===== config.mk =====
export PLATFORM = ihp-sg13g2
export DESIGN_NAME = neuron_mac_flat
export DESIGN_NICKNAME = d
export VERILOG_FILES = /design/src/rtl/neuron_mac_if.sv /design/src/rtl/neuron_mac.sv /design/src/flat_wrapper.sv
export SDC_FILE = /design/constraint.sdc
export NUM_CORES = 1
export LEC_CHECK = 0
export BUFFER_PORTS_ARGS = -buffer_cell sg13g2_buf_2
export CORE_MARGIN = 30
export CORE_UTILIZATION = 65
export CTS_BUF_LIST = sg13g2_buf_8
export CTS_CLUSTER_DIAMETER = 120
export DETAILED_ROUTE_END_ITERATION = 10
export GPL_TIMING_DRIVEN = 0
export PLACE_DENSITY = 0.84
export SLEW_MARGIN = 30
export SYNTH_ARGS = -nofsm -noshare
export SYNTH_HDL_FRONTEND = slang
export SYNTH_SLANG_ARGS = --single-unit

===== constraint.sdc =====
create_clock -name clk -period 3.2 [get_ports clk]
set_input_delay 0.48 -clock clk [delete_from_list [all_inputs] [get_ports clk]]
set_output_delay 0.48 -clock clk [all_outputs]
set_load 0.005 [all_outputs]

===== src/rtl/neuron_mac_if.sv =====
// Handshake bundle between the neuron sequencer/output writer (master) and neuron_mac (slave).
// dbg_state mirrors the MAC state register so checkers can bind to it.
interface neuron_mac_if #(
    parameter int DATA_WIDTH = 8
) ();
    logic                         start;
    logic signed [DATA_WIDTH-1:0] weight_in;
    logic signed [DATA_WIDTH-1:0] data_in;
    logic                         in_valid;
    logic                         in_ready;
    logic        [DATA_WIDTH-1:0] neuron_out;
    logic                         out_valid;
    logic                         out_ready;
    logic                         busy;
    logic                         overflow;
    logic        [2:0]            dbg_state;

    // Both channels use strict valid/ready: a transfer happens on a rising edge where
    // valid && ready; valid must hold with stable data until accepted, ready may not depend on valid.
    modport master (
        output start, weight_in, data_in, in_valid, out_ready,
        input  in_ready, neuron_out, out_valid, busy, overflow, dbg_state
    );

    modport slave (
        input  start, weight_in, data_in, in_valid, out_ready,
        output in_ready, neuron_out, out_valid, busy, overflow, dbg_state
    );
endinterface


===== src/rtl/neuron_mac.sv =====
// Signed multiply-accumulate neuron: INPUT_NUM products, rescale, saturate, activate, hold.
// Build option: define MLP_RELU_EN for a ReLU activation; otherwise the activation is identity.
module neuron_mac #(
    parameter int DATA_WIDTH = 8,
    parameter int ACC_WIDTH  = 20,
    parameter int FRAC_BITS  = 4,
    parameter int INPUT_NUM  = 4
) (
    input logic         clk,
    input logic         reset,
    neuron_mac_if.slave bus
);
    localparam int PROD_W = 2 * DATA_WIDTH;
    localparam int CNT_W  = $clog2(INPUT_NUM + 1);

    localparam logic signed [ACC_WIDTH-1:0] ACC_MAX = {1'b0, {(ACC_WIDTH-1){1'b1}}};
    localparam logic signed [ACC_WIDTH-1:0] ACC_MIN = {1'b1, {(ACC_WIDTH-1){1'b0}}};
    localparam logic signed [ACC_WIDTH-1:0] OUT_MAX = ACC_WIDTH'((1 << (DATA_WIDTH - 1)) - 1);
    localparam logic signed [ACC_WIDTH-1:0] OUT_MIN = ~OUT_MAX;

    typedef enum logic [2:0] {
        S_IDLE     = 3'd0,
        S_ACCUM    = 3'd1,
        S_DRAIN    = 3'd2,
        S_ACTIVATE = 3'd3,
        S_HOLD     = 3'd4
    } state_t;

    state_t                       state_q, state_d;
    logic        [CNT_W-1:0]      count_q, count_d;
    logic signed [PROD_W-1:0]     prod_q, prod_d;
    logic                         prod_valid_q, prod_valid_d;
    logic signed [ACC_WIDTH-1:0]  acc_q, acc_d;
    logic        [DATA_WIDTH-1:0] out_q, out_d;
    logic                         overflow_q, overflow_d;

    logic signed [ACC_WIDTH:0]    sum_ext;
    logic                         sum_ovf;
    logic signed [ACC_WIDTH-1:0]  shifted;
    logic signed [DATA_WIDTH-1:0] y_sat;
    logic                         y_clamped;
    logic        [DATA_WIDTH-1:0] act_y;

    // One guard bit is enough to detect a wrap of acc + sext(prod).
    assign sum_ext = (ACC_WIDTH+1)'(acc_q) + (ACC_WIDTH+1)'(prod_q);
    assign sum_ovf = sum_ext[ACC_WIDTH] != sum_ext[ACC_WIDTH-1];
    assign shifted = acc_q >>> FRAC_BITS;

    always_comb begin
        y_sat     = shifted[DATA_WIDTH-1:0];
        y_clamped = 1'b0;
        if (shifted > OUT_MAX) begin
            y_sat     = OUT_MAX[DATA_WIDTH-1:0];
            y_clamped = 1'b1;
        end else if (shifted < OUT_MIN) begin
            y_sat     = OUT_MIN[DATA_WIDTH-1:0];
            y_clamped = 1'b1;
        end
`ifdef MLP_RELU_EN
        act_y = y_sat[DATA_WIDTH-1] ? '0 : y_sat;
`else
        act_y = y_sat;
`endif
    end

    always_comb begin
        state_d      = state_q;
        count_d      = count_q;
        prod_d       = prod_q;
        prod_valid_d = 1'b0;
        acc_d        = acc_q;
        out_d        = out_q;
        overflow_d   = overflow_q;

        // Accumulate stage runs independently of the state, one cycle behind the multiplier.
        if (prod_valid_q) begin
            if (sum_ovf) begin
                acc_d      = sum_ext[ACC_WIDTH] ? ACC_MIN : ACC_MAX;
                overflow_d = 1'b1;
            end else begin
                acc_d = sum_ext[ACC_WIDTH-1:0];
            end
        end

        case (state_q)
            S_IDLE: begin
                if (bus.start) begin
                    acc_d        = '0;
                    count_d      = '0;
                    prod_valid_d = 1'b0;
                    overflow_d   = 1'b0;
                    state_d      = S_ACCUM;
                end
            end
            S_ACCUM: begin
                if (bus.in_valid) begin
                    prod_d       = PROD_W'($signed(bus.weight_in)) * PROD_W'($signed(bus.data_in));
                    prod_valid_d = 1'b1;
                    count_d      = count_q + 1'b1;
                    if (count_q == CNT_W'(INPUT_NUM - 1)) begin
                        state_d = S_DRAIN;
                    end
                end
            end
            S_DRAIN: begin
                state_d = S_ACTIVATE;
            end
            S_ACTIVATE: begin
                out_d   = act_y;
                state_d = S_HOLD;
                if (y_clamped) begin
                    overflow_d = 1'b1;
                end
            end
            S_HOLD: begin
                if (bus.out_ready) begin
                    state_d = S_IDLE;
                end
            end
            default: begin
                state_d = S_IDLE;
            end
        endcase
    end

    always_ff @(posedge clk or posedge reset) begin
        if (reset) begin
            state_q      <= S_IDLE;
            count_q      <= '0;
            prod_q       <= '0;
            prod_valid_q <= 1'b0;
            acc_q        <= '0;
            out_q        <= '0;
            overflow_q   <= 1'b0;
        end else begin
            state_q      <= state_d;
            count_q      <= count_d;
            prod_q       <= prod_d;
            prod_valid_q <= prod_valid_d;
            acc_q        <= acc_d;
            out_q        <= out_d;
            overflow_q   <= overflow_d;
        end
    end

    assign bus.in_ready   = (state_q == S_ACCUM);
    assign bus.out_valid  = (state_q == S_HOLD);
    assign bus.busy       = (state_q != S_IDLE);
    assign bus.neuron_out = out_q;
    assign bus.overflow   = overflow_q;
    assign bus.dbg_state  = state_q;
endmodule


===== src/flat_wrapper.sv =====
// flat-port wrapper written by rule: the top's interface ports become plain ports
module neuron_mac_flat 
#(
    parameter int DATA_WIDTH = 8,
    parameter int ACC_WIDTH  = 20,
    parameter int FRAC_BITS  = 4,
    parameter int INPUT_NUM  = 4
)
  (clk, reset, bus_start, bus_weight_in, bus_data_in, bus_in_valid, bus_out_ready, bus_in_ready, bus_neuron_out, bus_out_valid, bus_busy, bus_overflow, bus_dbg_state);
  neuron_mac_if #(.DATA_WIDTH(DATA_WIDTH)) bus_i ();
  input logic clk;
  input logic reset;
  input wire logic [$bits(bus_i.start)-1:0] bus_start;
  input wire logic [$bits(bus_i.weight_in)-1:0] bus_weight_in;
  input wire logic [$bits(bus_i.data_in)-1:0] bus_data_in;
  input wire logic [$bits(bus_i.in_valid)-1:0] bus_in_valid;
  input wire logic [$bits(bus_i.out_ready)-1:0] bus_out_ready;
  output wire logic [$bits(bus_i.in_ready)-1:0] bus_in_ready;
  output wire logic [$bits(bus_i.neuron_out)-1:0] bus_neuron_out;
  output wire logic [$bits(bus_i.out_valid)-1:0] bus_out_valid;
  output wire logic [$bits(bus_i.busy)-1:0] bus_busy;
  output wire logic [$bits(bus_i.overflow)-1:0] bus_overflow;
  output wire logic [$bits(bus_i.dbg_state)-1:0] bus_dbg_state;
  assign bus_i.start = bus_start;
  assign bus_i.weight_in = bus_weight_in;
  assign bus_i.data_in = bus_data_in;
  assign bus_i.in_valid = bus_in_valid;
  assign bus_i.out_ready = bus_out_ready;
  assign bus_in_ready = bus_i.in_ready;
  assign bus_neuron_out = bus_i.neuron_out;
  assign bus_out_valid = bus_i.out_valid;
  assign bus_busy = bus_i.busy;
  assign bus_overflow = bus_i.overflow;
  assign bus_dbg_state = bus_i.dbg_state;
  neuron_mac #(.DATA_WIDTH(DATA_WIDTH), .ACC_WIDTH(ACC_WIDTH), .FRAC_BITS(FRAC_BITS), .INPUT_NUM(INPUT_NUM)) u_core (.clk(clk), .reset(reset), .bus(bus_i));
endmodule

==> results of run 1 <==
-- where the power goes --
group	internal [uW]	switching [uW]
registers	1270	105
logic	925	1230
clock network	211	156
-- timing repair --
action                                  4_1_cts  5_1_grt
hold endpoints to repair                      0        0
setup buffers                                 1        8
resized for setup                             0        6
endpoints found under the setup margin        2        6
pin swaps                                     1        6
-- path summary, 6_finish.rpt --
| kind | startpoint | to | cells after the start |
|---|---|---|---|
| max | bus_data_in[3] | u_core.prod_q[15]$_DFFE_PP0P_ | 18 |
| min | u_core.bus.neuron_out[0]$_DFFE_PP0P_ | u_core.bus.neuron_out[0]$_DFFE_PP0P_ | 2 |
| max reg2reg | u_core.prod_q[0]$_DFFE_PP0P_ | u_core.acc_q[17]$_DFF_PP0_ | 16 |
| min reg2reg | u_core.bus.neuron_out[0]$_DFFE_PP0P_ | u_core.bus.neuron_out[0]$_DFFE_PP0P_ | 2 |
| max in group asynchronous | reset | u_core.bus.overflow$_DFF_PP0_ | 5 |
| min in group asynchronous | reset | u_core.bus.neuron_out[7]$_DFFE_PP0P_ | 4 |
-- synthesized netlist by cell type, types with 3 or more instances --
cell,count
sg13g2_xnor2_1,79
sg13g2_a221oi_1,10
sg13g2_nand3b_1,10
sg13g2_nand2_1,132
sg13g2_nor2_1,74
sg13g2_buf_8,8
sg13g2_buf_4,14
sg13g2_nor4_1,9
sg13g2_mux2_1,12
sg13g2_a21o_1,23
sg13g2_buf_2,14
sg13g2_and3_1,8
sg13g2_buf_1,57
sg13g2_or2_1,15
sg13g2_a21oi_1,82
sg13g2_nand4_1,17
sg13g2_a22oi_1,34
sg13g2_dfrbpq_1,52
sg13g2_and2_1,25
sg13g2_xor2_1,28
sg13g2_inv_1,32
sg13g2_nor2b_1,15
sg13g2_o21ai_1,117
sg13g2_nand2b_1,40
sg13g2_or4_1,3
sg13g2_nand2_2,3
sg13g2_or3_1,10
sg13g2_nand3_1,37
sg13g2_nor3_1,35
-- sequential cells by signal, summed over array words and instances, names as in the netlist --
name                   cells
u_core.prod_q             16
u_core.count_q             3
u_core.acc_q              20
u_core.bus.neuron_out      8
u_core.bus.overflow        1
u_core.prod_valid_q        1
u_core.bus.dbg_state       3
-- worst max-delay path: cells and delay by family --
| kind | cells | cell delay [ns] |
|---|---|---|
| buffers and inverters | 4 | 0.50 |
| XOR/XNOR | 3 | 0.56 |
| AO/OA/AOI/OAI | 5 | 0.83 |
| AND/OR/NAND/NOR | 5 | 0.56 |
| multiplexers | 1 | 0.12 |
-- metal layers --
metal / routed length [um] / global-route usage [%]
Metal2: 12400 / 21.6
Metal3: 9500 / 11.3
Metal4: 1900 / 0.491
Metal5: 11 / 0
-- final cells by class --
type                            instances  area, um2  share of cell area [%]
Multi-Input combinational cell        820       8150                    63.8
Inverter                               32        174                    1.36
Buffer                                 95       1020                    8.01
Timing Repair Buffer                   82        646                    5.06
Clock inverter                          4       21.8                   0.170
Sequential cell                        52       2550                    19.9
Clock buffer                            9        212                    1.66
-- through the flow --
step	total power (uW)	cells	utilization, %	setup WS, ns	instance area [um2]
after global placement	3370	1021	67.8	0.243	12100
after detailed placement	3480	1072	69.8	-0.226	12500
after CTS	3860	1086	71.2	0.0368	12700
after global routing	4180	1094	71.6	-0.00636	12800
after floorplan	3010	999	-	0.609	11900
final	3890	1094	71.6	0.202	12800
-- cells in the final DEF, fill, tap and decap left out, drive strengths merged --
cell    instances
a221oi         10
and2           25
dfrbpq         52
nor3           35
o21ai         117
nor2b          15
nand3          37
or2            15
xnor2          79
or4             4
a21o           23
buf           186
nand3b         10
inv            36
mux2           12
nand2         135
xor2           28
a21oi          82
nor4           10
a22oi          34
nand2b         40
nor2           74
or3            10
nand4          17
and3            8
-- cells by family (layout without fill, tap and decap cells) --
group	Yosys count	in the layout	synth area share (%)
AOI/OAI and AO/OA	266	266	22.0
xor gates and xnor gates	107	107	13.1
buffers and inverters	127	222	10.1
DFF	52	52	21.4
muxes	12	12	1.83
and+or+nand+nor	435	435	31.6
==> qor.json, run 1 <==
{
  "finalHoldViolations": 0,
  "initial_utilization_pct": 66.6,
  "route.detailed.vias_per_inst": 6.47,
  "tritoncts": "built",
  "hpwl_reported_at_the_end_of_detailed_placement_um": 19200,
  "period_minus_slack_ns": 3.00,
  "cp-end-kind": "register",
  "average_footprint_of_a_synthesized_cell_um2": 11.9,
  "detail-route-antenna-nets": 0,
  "synth_cells": 999,
  "chipWidth_um": 195,
  "via_count_of_the_first_global_routing_pass": 6375,
  "maximum_number_of_pins_on_one_net_before_global_route_repair": 9,
  "synth.top_cells.by_area": "sg13g2_dfrbpq_1 21%, sg13g2_xnor2_1 9.6%, sg13g2_o21ai_1 8.9%",
  "worstMarginPinSlew_ns": 0.409,
  "report.final.slew_viol_count": 0,
  "syn_to_final_growth_pct": 7.45,
  "min-delay-path-class": "register to register",
  "critPathSlowestCell": "sg13g2_xor2_1",
  "tap-cell-count": 0,
  "cpPeakStageDelay_ns": 0.23,
  "synth_area_um2": 11900,
  "worstPathRequired_ns": 3.26,
  "slew_headroom_pct": 83.7,
  "finalSetupViolCount": 0,
  "post-route-period-util_pct": 93.7,
  "drt_iter0_markers": 522,
  "globalplace.congestion": 0.505,
  "route.final.wire_length_um": 23800,
  "clock-sinks": 52,
  "clock_latency_ns": 0.18,
  "cts.htree.levels": 3,
  "synth.largest_area_cell": "sg13g2_dfrbpq_1",
  "cellLeakagePower_uw": 0.378,
  "chipHeight_um": 195,
  "final_net_count": 1113,
  "max_fanout_violation_count": 0,
  "post_route_cells_drive_above_1_share_pct": 7.40,
  "ys_seq_area_share_pct": 21.4,
  "critical_path.startpoint_type": "primary input",
  "route.vias.total": 7073,
  "core.rowCount": 35,
  "insertedDiodeCount": 0,
  "holdWs_ns": 0.281,
  "maximum_achievable_frequency_ghz": 0.334,
  "critical_path.max_fanout": 8,
  "fin_worst_skew_ns": 0.00319,
  "drc_errors": 0,
  "synth.ff_latch_count": 52,
  "cts.reportedPaths.clkPinSlew_ns": 0.03,
  "first_pass_grt_wire_length_um": 37800,
  "fp.dieArea_um2": 38100,
  "ff2ff_setup_slack_ns": 0.36,
  "yosys_most_used_dff": "sg13g2_dfrbpq_1",
  "vdd_drop_max_uv": 8450,
  "root_buffer": "sg13g2_buf_8",
  "io_pins": 36,
  "holdBufCountCts": 0,
  "routed_wire_length_per_instance_um": 21.8,
  "critical_path_arrival_ns": 3.06,
  "power_density_nw_per_um2": 305,
  "outcome": "completed",
  "firstDrtPassIters": 4,
  "timing.max_cap.violations": 0,
  "synth_largest_type_area_fraction_pct": 21.4,
  "core_um2": 17800,
  "clk_buf_depth": 2,
  "layout.filler_cells": 940,
  "finalSetupTns_ns": 0,
  "grt-ovfl-total": 0,
  "io_buffer_count": 22,
  "crit_chain": "buf_2 -> buf_8 -> buf_1 -> a22oi_1 -> o21ai_1 -> xor2_1 -> nor2_1 -> o21ai_1 -> xor2_1 -> xnor2_1 -> or3_1 -> nand4_1 -> a221oi_1 -> buf_2 -> or4_2 -> nand2_2 -> a221oi_1 -> mux2_1",
  "number_of_antenna_violations_at_the_first_check_in_global_routing": 0,
  "number_of_synthesis_warnings": 1,
  "synthDistinctLibCells": 32,
  "grtUsageTotal_pct": 8.03,
  "numCtsBuffers": 9,
  "synth.net_count": 1020,
  "worst-setup-path-type": "primary input to register"
}
Note: power is estimated with default switching activity, not from simulation.
==> run 2: changes to the inputs <==
--- a/config.mk
+++ b/config.mk
@@ -5,14 +5,14 @@
 export SDC_FILE = /design/constraint.sdc
 export NUM_CORES = 1
 export LEC_CHECK = 0
-export BUFFER_PORTS_ARGS = -buffer_cell sg13g2_buf_2
 export CORE_MARGIN = 30
 export CORE_UTILIZATION = 65
 export CTS_BUF_LIST = sg13g2_buf_8
 export CTS_CLUSTER_DIAMETER = 120
 export DETAILED_ROUTE_END_ITERATION = 10
+export DONT_BUFFER_PORTS = 1
 export GPL_TIMING_DRIVEN = 0
-export PLACE_DENSITY = 0.84
+export PLACE_DENSITY = 0.91
 export SLEW_MARGIN = 30
 export SYNTH_ARGS = -nofsm -noshare
 export SYNTH_HDL_FRONTEND = slang
==> run 2 against run 1 <==
Against the previous run:
- die area is the same
- clock skew is essentially flat
- via count grew 0.83%
- largest cell class unchanged
- largest power group unchanged
==> qor.json, run 2 (synthesis results as in run 1) <==
{
  "power.share.clock_pct": 9.4,
  "cellLeakagePower_uw": 0.397,
  "p_int_uw": 2380,
  "outcome": "completed",
  "chipHeight_um": 195,
  "critical_path.startpoint_type": "primary input",
  "via_count_of_the_first_global_routing_pass": 6424,
  "cts.reportedPaths.clkPinSlew_ns": 0.03,
  "finalHoldViolations": 0,
  "commonest_non_fill_non_tap_cell_in_the_layout": "sg13g2_nand2_1",
  "route.vias.total": 7132,
  "clock-sinks": 52,
  "most_frequent_cells_in_the_layout": "132 x sg13g2_nand2_1, 117 x sg13g2_o21ai_1, 114 x sg13g2_buf_1",
  "worstPathRequired_ns": 3.26,
  "tritoncts": "built",
  "numCtsBuffers": 9,
  "post-route-period-util_pct": 94.4,
  "combinational_power_share_pct": 54.3,
  "final_net_count": 1096,
  "io_buffer_count": 0,
  "chipWidth_um": 195,
  "min-delay-path-class": "register to register",
  "worstMarginPinSlew_ns": 0.383,
  "slew_headroom_pct": 84.7,
  "io_pins": 36,
  "core_um2": 17800,
  "max_fanout_violation_count": 0,
  "grt_use_metal4_pct": 0.548,
  "route.final.wire_length_um": 23500,
  "depth_of_the_worst_hold_timing_path": 2,
  "gr-usage-metal3_pct": 11.4,
  "flip_flop_count_of_the_largest_register_all_copies_and_words_added": 20,
  "insertedDiodeCount": 0,
  "fin_worst_skew_ns": 0.00275,
  "grt-ovfl-total": 0,
  "registers.top_by_ff_count": "u_core.acc_q",
  "post_route_cells_drive_above_1_share_pct": 5.85,
  "drt_iter0_markers": 474,
  "firstDrtPassIters": 5,
  "critical_path_arrival_ns": 3.08,
  "grtUsageTotal_pct": 7.99,
  "first_pass_grt_wire_length_um": 37900,
  "p_sw_share_pct": 38.0,
  "report.final.slew_viol_count": 0,
  "cts.htree.levels": 3,
  "maximum_achievable_frequency_ghz": 0.331,
  "clk_buf_depth": 2,
  "worst-r2r-cell-count": 16,
  "cp-end-kind": "register",
  "hpwl_reported_at_the_end_of_detailed_placement_um": 19100,
  "maximum_number_of_pins_on_one_net_before_global_route_repair": 9,
  "final_core_utilization_pct": 70.8,
  "power_density_nw_per_um2": 304,
  "holdBufCountCts": 0,
  "metal3_length_um": 9490,
  "detail-route-antenna-nets": 0,
  "critical_path.max_fanout": 8,
  "route.detailed.vias_per_inst": 6.62,
  "worst-setup-path-type": "primary input to register",
  "final_critical_path_setup_slack_ns": 0.180,
  "syn_to_final_growth_pct": 6.23,
  "root_buffer": "sg13g2_buf_8",
  "grt_most_used_layer": "Metal2",
  "fp.dieArea_um2": 38100,
  "preCtsSetupSlack_ns": -0.271,
  "metal4WireLength_um": 2180,
  "clock_latency_ns": 0.18,
  "power_frac_seq_pct": 36.2,
  "drc_errors": 0,
  "number_of_antenna_violations_at_the_first_check_in_global_routing": 0,
  "timing.max_cap.violations": 0,
  "ff2ff_setup_slack_ns": 0.42,
  "total_switching_power_uw": 1460,
  "grt.metal2_usage_pct": 21.1,
  "routed_wire_length_per_instance_um": 21.9,
  "initial_utilization_pct": 66.6,
  "core.rowCount": 35,
  "finalSetupViolCount": 0,
  "vdd_drop_max_uv": 5260,
  "globalplace.congestion": 0.500,
  "tap-cell-count": 0,
  "period_minus_slack_ns": 3.02,
  "wirelength_metal2_um": 11900
}
-- run 2: changes by cell type in the layout (fill, tap and decap cells not counted), sizes merged --
cell	previous run	this run
buf	186	169
-- run 2: metal layers --
layer,part of all wire [%],vias up
Metal2,50,3151
Metal3,40,377
Metal5,0.017,-
Metal1,-,3600
Metal4,9.3,4
-- run 2: per-stage QoR --
stage | power (uW) | instance area [um2] | setup TNS (ns) | instances | hold slack [ns]
2_1_floorplan | 3010 | 11900 | 0 | 999 | 0.270
3_3_place_gp | 3310 | 11900 | 0 | 999 | 0.298
3_5_place_dp | 3430 | 12300 | -0.538 | 1050 | 0.303
4_1_cts | 3800 | 12500 | 0 | 1064 | 0.311
5_1_grt | 4140 | 12600 | -0.00854 | 1077 | 0.323
6_report | 3840 | 12600 | 0 | 1077 | 0.298
-- run 2: repair_timing --
action	CTS	global route
cloned	0	0
setup buffers	1	13
endpoints found under the setup margin	2	4
pin swaps	1	8
gates resized for setup	0	10
-- run 2: power groups by stage --
stage | registers (uW) | logic [uW] | clock network, uW
2_1_floorplan | 1360 | 1650 | 0
3_3_place_gp | 1400 | 1910 | 0
3_5_place_dp | 1400 | 2020 | 0
4_1_cts | 1400 | 2030 | 370
5_1_grt | 1420 | 2330 | 395
6_report | 1390 | 2090 | 362
-- run 2: path summary, 6_finish.rpt --
kind / startpoint / end
worst min register to register: u_core.bus.neuron_out[4]$_DFFE_PP0P_ / u_core.bus.neuron_out[4]$_DFFE_PP0P_
max in group asynchronous: reset / u_core.bus.neuron_out[2]$_DFFE_PP0P_
worst max register to register: u_core.prod_q[0]$_DFFE_PP0P_ / u_core.acc_q[13]$_DFF_PP0_
min in group asynchronous: reset / u_core.acc_q[19]$_DFF_PP0_
worst max-delay path: bus_weight_in[4] / u_core.prod_q[15]$_DFFE_PP0P_
worst min-delay path: u_core.bus.neuron_out[4]$_DFFE_PP0P_ / u_core.bus.neuron_out[4]$_DFFE_PP0P_
-- run 2: worst max-delay path, cell delays in order --
cell,delay (ns)
sg13g2_buf_8,0.05
sg13g2_buf_1,0.16
sg13g2_buf_4,0.15
sg13g2_buf_2,0.14
sg13g2_o21ai_1,0.09
sg13g2_a22oi_1,0.12
sg13g2_xor2_1,0.20
sg13g2_nor2_1,0.08
sg13g2_o21ai_1,0.16
sg13g2_xor2_1,0.16
sg13g2_xnor2_1,0.16
sg13g2_a21o_1,0.16
sg13g2_nand4_1,0.18
sg13g2_a221oi_1,0.21
sg13g2_buf_2,0.14
sg13g2_or4_2,0.12
sg13g2_nand2_2,0.04
sg13g2_a221oi_1,0.15
sg13g2_mux2_1,0.12
-- run 2: final cells by class --
cell class,count,area [um2]
Multi-Input combinational cell,820,8170
Fill cell,908,5210
Sequential cell,52,2550
Buffer,95,1030
Timing Repair Buffer,65,484
Clock buffer,9,212
Inverter,32,174
Clock inverter,4,21.8
